**src/rtl/fetch_unit_if.sv**
```systemverilog
// Bundle of the fetch stage's memory-read bus, decode hand-off and next-PC inputs.
// Both handshakes are level-based and complete on a rising edge. MEM_REQ/MEM_ADDR hold
// until an edge where MEM_ACK=1 (MEM_DATA is valid in that cycle). INSTR/INSTR_VALID/PC
// hold until an edge where INSTR_READY=1.
interface fetch_unit_if;
  logic [14:0] PC_next;
  logic        HALT;
  logic        MEM_REQ;
  logic [14:0] MEM_ADDR;
  logic        MEM_ACK;
  logic [7:0]  MEM_DATA;
  logic [7:0]  INSTR;
  logic        INSTR_VALID;
  logic        INSTR_READY;
  logic [14:0] PC;
  logic        FETCH_ERR;

  modport master (
    input  PC_next, HALT, MEM_ACK, MEM_DATA, INSTR_READY,
    output MEM_REQ, MEM_ADDR, INSTR, INSTR_VALID, PC, FETCH_ERR
  );

  modport slave (
    output PC_next, HALT, MEM_ACK, MEM_DATA, INSTR_READY,
    input  MEM_REQ, MEM_ADDR, INSTR, INSTR_VALID, PC, FETCH_ERR
  );
endinterface

```
**src/rtl/fetch_unit.sv**
```systemverilog
// Instruction fetch stage: owns the PC, reads one byte per step from program memory
// and hands it to decode. A fetch that goes unacknowledged too long latches a sticky error.
module fetch_unit #(
  parameter logic [14:0] RESET_PC = 15'h0000,
  parameter int unsigned TIMEOUT  = 15
) (
  input  logic         CLK,
  input  logic         RESET_N,
  fetch_unit_if.master bus,
  output logic [1:0]   dbg_state
);

  typedef enum logic [1:0] {
    S_IDLE  = 2'd0,
    S_FETCH = 2'd1,
    S_VALID = 2'd2,
    S_ERROR = 2'd3
  } state_t;

  localparam logic [7:0] TIMEOUT_CNT = TIMEOUT[7:0];

  state_t      state_q, state_d;
  logic [14:0] pc_q, pc_d;
  logic        req_q, req_d;
  logic [7:0]  instr_q, instr_d;
  logic        valid_q, valid_d;
  logic        err_q, err_d;
  logic [7:0]  cnt_q, cnt_d;
  logic [7:0]  cnt_inc;

  assign cnt_inc = cnt_q + 8'd1;

  always_ff @(posedge CLK) begin
    if (!RESET_N) begin
      state_q <= S_IDLE;
      pc_q    <= RESET_PC;
      req_q   <= 1'b0;
      instr_q <= 8'h00;
      valid_q <= 1'b0;
      err_q   <= 1'b0;
      cnt_q   <= 8'd0;
    end else begin
      state_q <= state_d;
      pc_q    <= pc_d;
      req_q   <= req_d;
      instr_q <= instr_d;
      valid_q <= valid_d;
      err_q   <= err_d;
      cnt_q   <= cnt_d;
    end
  end

  always_comb begin
    state_d = state_q;
    pc_d    = pc_q;
    req_d   = req_q;
    instr_d = instr_q;
    valid_d = valid_q;
    err_d   = err_q;
    cnt_d   = cnt_q;
    unique case (state_q)
      S_IDLE: begin
        if (!bus.HALT) begin
          state_d = S_FETCH;
          req_d   = 1'b1;
          cnt_d   = 8'd0;
        end
      end
      S_FETCH: begin
        // An ack in the same cycle as the final wait beats the timeout.
        if (bus.MEM_ACK) begin
          instr_d = bus.MEM_DATA;
          valid_d = 1'b1;
          req_d   = 1'b0;
          state_d = S_VALID;
        end else begin
          cnt_d = cnt_inc;
          if (cnt_inc == TIMEOUT_CNT) begin
            req_d   = 1'b0;
            err_d   = 1'b1;
            state_d = S_ERROR;
          end
        end
      end
      S_VALID: begin
        if (bus.INSTR_READY) begin
          pc_d    = bus.PC_next;
          valid_d = 1'b0;
          if (bus.HALT) begin
            state_d = S_IDLE;
          end else begin
            state_d = S_FETCH;
            req_d   = 1'b1;
            cnt_d   = 8'd0;
          end
        end
      end
      S_ERROR: begin
        state_d = S_ERROR;
      end
      default: state_d = S_IDLE;
    endcase
  end

  assign bus.MEM_REQ     = req_q;
  assign bus.MEM_ADDR    = pc_q;
  assign bus.PC          = pc_q;
  assign bus.INSTR       = instr_q;
  assign bus.INSTR_VALID = valid_q;
  assign bus.FETCH_ERR   = err_q;
  assign dbg_state       = state_q;

endmodule

```
**src/flat_wrapper.sv**
```systemverilog
// flat-port wrapper written by rule: the top's interface ports become plain ports
module fetch_unit_flat 
#(
  parameter logic [14:0] RESET_PC = 15'h0000,
  parameter int unsigned TIMEOUT  = 15
)
  (CLK, RESET_N, dbg_state, bus_PC_next, bus_HALT, bus_MEM_ACK, bus_MEM_DATA, bus_INSTR_READY, bus_MEM_REQ, bus_MEM_ADDR, bus_INSTR, bus_INSTR_VALID, bus_PC, bus_FETCH_ERR);
  fetch_unit_if bus_i ();
  input  logic CLK;
  input  logic RESET_N;
  output logic [1:0] dbg_state;
  input wire logic [$bits(bus_i.PC_next)-1:0] bus_PC_next;
  input wire logic [$bits(bus_i.HALT)-1:0] bus_HALT;
  input wire logic [$bits(bus_i.MEM_ACK)-1:0] bus_MEM_ACK;
  input wire logic [$bits(bus_i.MEM_DATA)-1:0] bus_MEM_DATA;
  input wire logic [$bits(bus_i.INSTR_READY)-1:0] bus_INSTR_READY;
  output wire logic [$bits(bus_i.MEM_REQ)-1:0] bus_MEM_REQ;
  output wire logic [$bits(bus_i.MEM_ADDR)-1:0] bus_MEM_ADDR;
  output wire logic [$bits(bus_i.INSTR)-1:0] bus_INSTR;
  output wire logic [$bits(bus_i.INSTR_VALID)-1:0] bus_INSTR_VALID;
  output wire logic [$bits(bus_i.PC)-1:0] bus_PC;
  output wire logic [$bits(bus_i.FETCH_ERR)-1:0] bus_FETCH_ERR;
  assign bus_i.PC_next = bus_PC_next;
  assign bus_i.HALT = bus_HALT;
  assign bus_i.MEM_ACK = bus_MEM_ACK;
  assign bus_i.MEM_DATA = bus_MEM_DATA;
  assign bus_i.INSTR_READY = bus_INSTR_READY;
  assign bus_MEM_REQ = bus_i.MEM_REQ;
  assign bus_MEM_ADDR = bus_i.MEM_ADDR;
  assign bus_INSTR = bus_i.INSTR;
  assign bus_INSTR_VALID = bus_i.INSTR_VALID;
  assign bus_PC = bus_i.PC;
  assign bus_FETCH_ERR = bus_i.FETCH_ERR;
  fetch_unit #(.RESET_PC(RESET_PC), .TIMEOUT(TIMEOUT)) u_core (.CLK(CLK), .RESET_N(RESET_N), .bus(bus_i), .dbg_state(dbg_state));
endmodule
```
**config.mk**
```make
export PLATFORM = asap7
export DESIGN_NAME = fetch_unit_flat
export DESIGN_NICKNAME = d
export VERILOG_FILES = /design/src/rtl/fetch_unit_if.sv /design/src/rtl/fetch_unit.sv /design/src/flat_wrapper.sv
export SDC_FILE = /design/constraint.sdc
export NUM_CORES = 1
export LEC_CHECK = 0
export BUFFER_PORTS_ARGS = -buffer_cell BUFx3_ASAP7_75t_R
export CAP_MARGIN = 15
export CORE_MARGIN = 1
export CORE_UTILIZATION = 45
export CORNER = BC
export CTS_CLUSTER_SIZE = 40
export DETAILED_ROUTE_END_ITERATION = 16
export PLACE_DENSITY = 0.77
export REMOVE_ABC_BUFFERS = 1
export SLEW_MARGIN = 40
export SYNTH_ARGS = -nofsm -noshare
export SYNTH_HDL_FRONTEND = slang
export SYNTH_SLANG_ARGS = --single-unit
export TNS_END_PERCENT = 5
```
**constraint.sdc**
```tcl
# times in ps, capacitances in fF
create_clock -name CLK -period 177 [get_ports CLK]
set_input_delay 8.85 -clock CLK [delete_from_list [all_inputs] [get_ports CLK]]
set_output_delay 8.85 -clock CLK [all_outputs]
set_load 1 [all_outputs]
```
==> impl_metrics.tcl, run 1 <==
set metrics [dict create \
    run_status "finished clean" \
    totalWireLength_um 521 \
    min_period_over_period_pct 97.7 \
    max-cap-violations 0 \
    drt_pass1_iterations 2 \
    remaining_drc_errors 0 \
    initial_utilization_pct 47.6 \
    post_cts_resize_count 0 \
    finalWorstPathRequiredPeriod_ps 173 \
    synth.lib_cells_used.distinct 23 \
    timing.hold.ws_ps 6.34 \
    cell_area_after_placement_sq_um 30.9 \
    crit_path_max_incr_delay_ps 42 \
    grt_pass1_vias 1892 \
    clock_pin_slew_on_the_worst_setup_and_hold_paths_ps 25 \
    synthToLayoutAreaGrowth_pct 45.3 \
    drive_above_1_share_pct 58.7 \
    io_buffer_count 70 \
    antenna_left 0 \
    timing.final.hold_violations 0 \
    syn-instance-count 200 \
    fin_total_pwr_uw 657 \
    antenna_cells 0 \
    setup.worst_path.end_class "flip-flop" \
    powerDensity_nw_per_um2 18600 \
    clkSinkCount 36 \
    timing_worst_setup_path_type "reg -> reg" \
    synthesis.area_per_instance_sq_um 0.122 \
    clock_latency_ps 38 \
    clock_tree.buffer_depth 2 \
    globalRoute.totalOverflow 0 \
    post_drt_wl_per_cell_um 1.43 \
    first_pass_grt_wire_length_um 816 \
    synth_seq_area_share_pct 43.1 \
    synth_top_cells_by_area "DFFHQNx1 43%, OA211x2 14%, NAND2x1 10%, BUFx2 7.2%, INVx1 5.9%" \
    timing.critical_path.fanout_max 6 \
    groute.usage.overall_pct 7.29 \
    irDropWorstVdd_v 0.00531 \
    pin_count_of_the_biggest_net_entering_global_routing 34 \
    timing.critical_path.cells "BUFx3 > AND4x1 > AND5x1 > OR3x1 > AND3x1 > BUFx2" \
    worstPathBufferInverterCount 2 \
    synth.largest_area_cell "DFFHQNx1" \
    dr_vias 2063 \
    cts.htree.levels 2 \
    synthesis.yosys.warnings 1 \
    detail_route.vias_per_cell 5.67 \
    hp-class "in -> reg" \
    floorplan.rows 26 \
    core-area_sq_um 51.2 \
    finalCoreUtilization_pct 69.1 \
    postLayoutCellArea_sq_um 35.4 \
    critPathLaunchType "flip-flop" \
    setup_ws_post_layout_ps 4.11 \
    worst_clock_skew_ps 2.98 \
    worst_path_dominant_cell_family "simple AND/OR/NAND/NOR gates" \
    maxSlewViolCount 0 \
    io_pins 71 \
    netlist_area_sq_um 24.3 \
    clock-root-buffer "BUFx2" \
    synth_top_area_share_pct 43.1 \
    power.static_leakage_nw 24.0 \
    rsz0062_at_grt "false" \
    gp_congestion 0.519 \
    die_area_sq_um 87.5 \
    relSlewSlack_pct 82.1 \
    placement.setup.worst_slack_ps 5.72 \
    detail_route.iter0.violations 24 \
    yosys_register_bits 36 \
    critical_path_required_ps 208 \
    die_h_um 9.36 \
    tritoncts.num_buffers 5 \
    cts_tree "done" \
    worst_slew_pin_slew_ps 57.2 \
    fin_nets 339 \
    floorplan.die.width_um 9.36 \
    fmax_mhz 5780 \
    timing.critical_path.slowest_stage_cell "DFFHQNx1" \
    report.final.setup_viol 0 \
    place.detailed.hpwl_um 360 \
    cp.arrival_ps 204 \
]
-- registers in the layout, indices dropped and copies added, names as in the netlist --
signal,count
u_core.bus.FETCH_ERR,1
u_core.bus.INSTR,8
u_core.bus.INSTR_VALID,1
u_core.bus.MEM_ADDR,15
u_core.bus.MEM_REQ,1
u_core.cnt_q,8
u_core.dbg_state,2
-- synth_stat cells --
| master | number |
|---|---|
| OR4x1 | 2 |
| OR3x1 | 7 |
| XNOR2x2 | 1 |
| AND3x2 | 1 |
| AND4x1 | 1 |
| AO32x1 | 1 |
| INVx3 | 1 |
| OA21x2 | 4 |
| BUFx3 | 2 |
| NAND2x1 | 29 |
| OR3x2 | 1 |
| BUFx6f | 1 |
| NOR2x1 | 5 |
| AO21x1 | 4 |
| OA211x2 | 29 |
| AND3x1 | 5 |
| AND2x2 | 5 |
| INVx1 | 33 |
| OAI21x1 | 5 |
| OR2x2 | 2 |
| AND5x1 | 1 |
| BUFx2 | 24 |
| DFFHQNx1 | 36 |
-- metrics by stage --
| stage | setup TNS [ps] | instances |
|---|---|---|
| finish | 0 | 364 |
| global route | 0 | 364 |
| CTS | 0 | 359 |
| detailed placement | 0 | 305 |
| global placement | 0 | 305 |
| floorplan | -14.0 | 173 |
-- routing by layer --
layer,vias up,track usage [%],wire length (um)
M5,0,3.28,29
M4,36,3.75,54
M7,-,0,0
M2,1046,15.5,202
M3,124,13.3,234
M6,0,0,0
M1,857,-,-
-- worst register-to-register path: cells and delay by family (launching register included) --
kind	cells	stage delay [ps]
simple gates	4	91
buf+inv	2	33
flops	1	42
-- layout make-up --
| type | count | area [sq um] |
|---|---|---|
| fillers | 283 | 15.8 |
| repair buffers | 131 | 10.8 |
| flip-flops and latches | 36 | 10.5 |
| multi-input cells | 103 | 10.3 |
| inverters | 34 | 1.52 |
| well taps | 52 | 1.52 |
| clock buffers | 7 | 0.671 |
| clock inverters | 1 | 0.0729 |
-- layout by cell type, fill, tap and decap left out, drive strengths merged --
| cell | netlist | final |
|---|---|---|
| BUF | 27 | 138 |
| DFFHQN | 36 | 36 |
| INV | 34 | 35 |
| NAND2 | 29 | 29 |
| OA211 | 29 | 29 |
| OR3 | 8 | 8 |
| AND3 | 6 | 6 |
| AND2 | 5 | 5 |
| NOR2 | 5 | 5 |
| OAI21 | 5 | 5 |
| OA21 | 4 | 4 |
| AO21 | 4 | 4 |
| OR2 | 2 | 2 |
| OR4 | 2 | 2 |
| AND4 | 1 | 1 |
| AND5 | 1 | 1 |
| AO32 | 1 | 1 |
| XNOR2 | 1 | 1 |
-- repair_timing --
action                                  CTS  global route
endpoints found under the setup margin    0             0
hold buffers                             46             5
endpoints found under the hold margin    26             5
setup buffers                             0             0
-- cells by family (layout without fill, tap and decap cells) --
group,Yosys count,count (layout),synth area share (%)
AO/OA/AOI/OAI,43,43,19.9
XOR/XNOR,1,1,0.659
AND/OR/NAND/NOR,59,59,21.6
flip-flops,36,36,43.1
buffers and inverters,61,173,14.7
-- where the power goes --
part	internal (mW)	switching, mW	leakage (nW)
Clock	0.0865	0.104	0.538
Sequential	0.321	0.00991	5.90
Combinational	0.0830	0.0524	17.6
-- worst paths after layout --
| check | startpoint | end | slack [ps] | cells past startpoint |
|---|---|---|---|---|
| max reg2reg | u_core.cnt_q[0]$_SDFFE_PN0P_ | u_core.dbg_state[1]$_SDFFE_PN0P_ | 4 | 6 |
| min reg2reg | u_core.cnt_q[7]$_SDFFE_PN0P_ | u_core.cnt_q[7]$_SDFFE_PN0P_ | 48 | 2 |
| max | u_core.cnt_q[0]$_SDFFE_PN0P_ | u_core.dbg_state[1]$_SDFFE_PN0P_ | 4 | 6 |
| min | bus_HALT | u_core.dbg_state[0]$_SDFFE_PN0P_ | 6 | 4 |
No activity file was read; power rests on OpenSTA's default activity.
==> inputs of run 2 (changes only) <==
BUFFER_PORTS_ARGS = -buffer_cell BUFx2_ASAP7_75t_R   (was -buffer_cell BUFx3_ASAP7_75t_R)
==> run 2 against run 1 <==
  * Count of clock-buffer cells in the layout did not move
  * Via count fell by 0.48%
  * Core utilization fell by 2.2 points
  * Sequential power barely moved
  * Sequential cell count did not move
  * Power fell by 1.8%
  * Largest power group unchanged
==> impl_metrics.tcl, run 2 (synthesis results as in run 1) <==
set metrics [dict create \
    run_status "finished clean" \
    dr_vias 2053 \
    fin_nets 338 \
    gp_congestion 0.507 \
    synthToLayoutAreaGrowth_pct 40.7 \
    first_pass_grt_wire_length_um 864 \
    layout_commonest_cell "BUFx2" \
    finalWorstPathRequiredPeriod_ps 165 \
    rsz0062_at_grt "false" \
    pin_count_of_the_biggest_net_entering_global_routing 34 \
    detail_route.vias_per_cell 5.66 \
    critPathLaunchType "flip-flop" \
    maxSlewViolCount 0 \
    die_area_sq_um 87.5 \
    floorplan.rows 26 \
    cts_tree "done" \
    groute.usage.overall_pct 7.68 \
    cts.htree.levels 2 \
    floorplan.die.width_um 9.36 \
    tritoncts.num_buffers 5 \
    relSlewSlack_pct 75.3 \
    fmax_mhz 6040 \
    grt_pass1_vias 2022 \
    power.static_leakage_nw 22.0 \
    cts_setup_buffers 0 \
    multi_input_area_sq_um 10.3 \
    worst_clock_skew_ps 2.99 \
    hp-class "in -> reg" \
    place.detailed.hpwl_um 363 \
    setup.worst_path.end_class "flip-flop" \
    worst_slew_pin_slew_ps 79.0 \
    area.sequential_sq_um 10.5 \
    most-common-layout-cells "124 x BUFx2, 36 x DFFHQNx1, 33 x INVx1" \
    totalWireLength_um 534 \
    max-cap-violations 0 \
    antenna_left 0 \
    non_filler_instance_count_after_layout 363 \
    drt_pass1_iterations 4 \
    critical_path_required_ps 207 \
    wl_m2_um 201 \
    m4_length_um 48 \
    min_period_over_period_pct 93.5 \
    placement.setup.worst_slack_ps 10.5 \
    antenna_cells 0 \
    number_of_flip_flops_under_the_largest_register_name 15 \
    die_h_um 9.36 \
    post_drt_wl_per_cell_um 1.47 \
    report.final.setup_viol 0 \
    tns_ps 0 \
    detailed_routed_wire_length_on_m3_um 246 \
    clock_latency_ps 37 \
    clock_pin_slew_on_the_worst_setup_and_hold_paths_ps 24 \
    timing.final.hold_violations 0 \
    clock-root-buffer "BUFx2" \
    clkSinkCount 36 \
    timing.critical_path.fanout_max 4 \
    cp.arrival_ps 195 \
    powerDensity_nw_per_um2 18900 \
    globalRoute.totalOverflow 0 \
    clock_tree.buffer_depth 2 \
    drive_above_1_share_pct 58.5 \
    timing_worst_setup_path_type "reg -> reg" \
    initial_utilization_pct 47.6 \
    core-area_sq_um 51.2 \
    setup_ws_post_layout_ps 11.5 \
    io_pins 71 \
    timing.hold.ws_ps 3.56 \
    irDropWorstVdd_v 0.00536 \
    detail_route.iter0.violations 9 \
    remaining_drc_errors 0 \
    io_buffer_count 70 \
    n_fill_cell 256 \
    place.detailed.instances 307 \
]
run 2: timing repair:
action | in CTS | in global routing
gates resized for setup | 0 | 0
hold buffers | 36 | 12
endpoints found under the hold margin | 24 | 12
run 2: critical path: stages, from the launching register on:
cell and delay, ps:
DFFHQNx1 41, BUFx3 19, INVx1 7, AND4x1 21
AND5x1 36, OR3x1 16, AND3x1 17
run 2: worst paths after layout:
check | startpoint | to | slack (ps) | cells past startpoint
setup reg to reg | u_core.cnt_q[1]$_SDFFE_PN0P_ | u_core.dbg_state[1]$_SDFFE_PN0P_ | 12 | 6
hold reg to reg | u_core.cnt_q[7]$_SDFFE_PN0P_ | u_core.cnt_q[7]$_SDFFE_PN0P_ | 48 | 2
hold / removal | bus_MEM_ACK | u_core.bus.MEM_REQ$_SDFFE_PN0P_ | 4 | 3
setup / recovery | u_core.cnt_q[1]$_SDFFE_PN0P_ | u_core.dbg_state[1]$_SDFFE_PN0P_ | 12 | 6
run 2: per-stage QoR:
step	util (%)	cell area, sq um	total power, mW
2_1_floorplan	-	22.3	0.400
3_3_place_gp	58.6	30.0	0.443
3_5_place_dp	58.6	30.0	0.444
4_1_cts	65.2	33.4	0.641
5_1_grt	66.9	34.2	0.663
6_report	66.9	34.2	0.646
run 2: layer usage:
metal,share of wire (%),global-route usage (%),vias to the layer above
M7,0,0,-
M6,0,0,0
M5,6.9,4.21,0
M4,9.0,3.28,39
M3,46,14.7,122
M2,38,15.5,1037
M1,-,-,855
run 2: layout make-up:
class	count	share of cell area (%)
flip-flops and latches	36	30.7
multi-input cells	103	30.0
repair buffers	130	28.4
inverters	34	4.43
well taps	52	4.43
clock buffers	7	1.96
clock inverters	1	0.213
run 2: where the power goes:
group / switching, mW / internal (mW)
combinational: 0.0518 / 0.0727
sequential: 0.00968 / 0.321
clock: 0.104 / 0.0864
total: 0.165 / 0.481
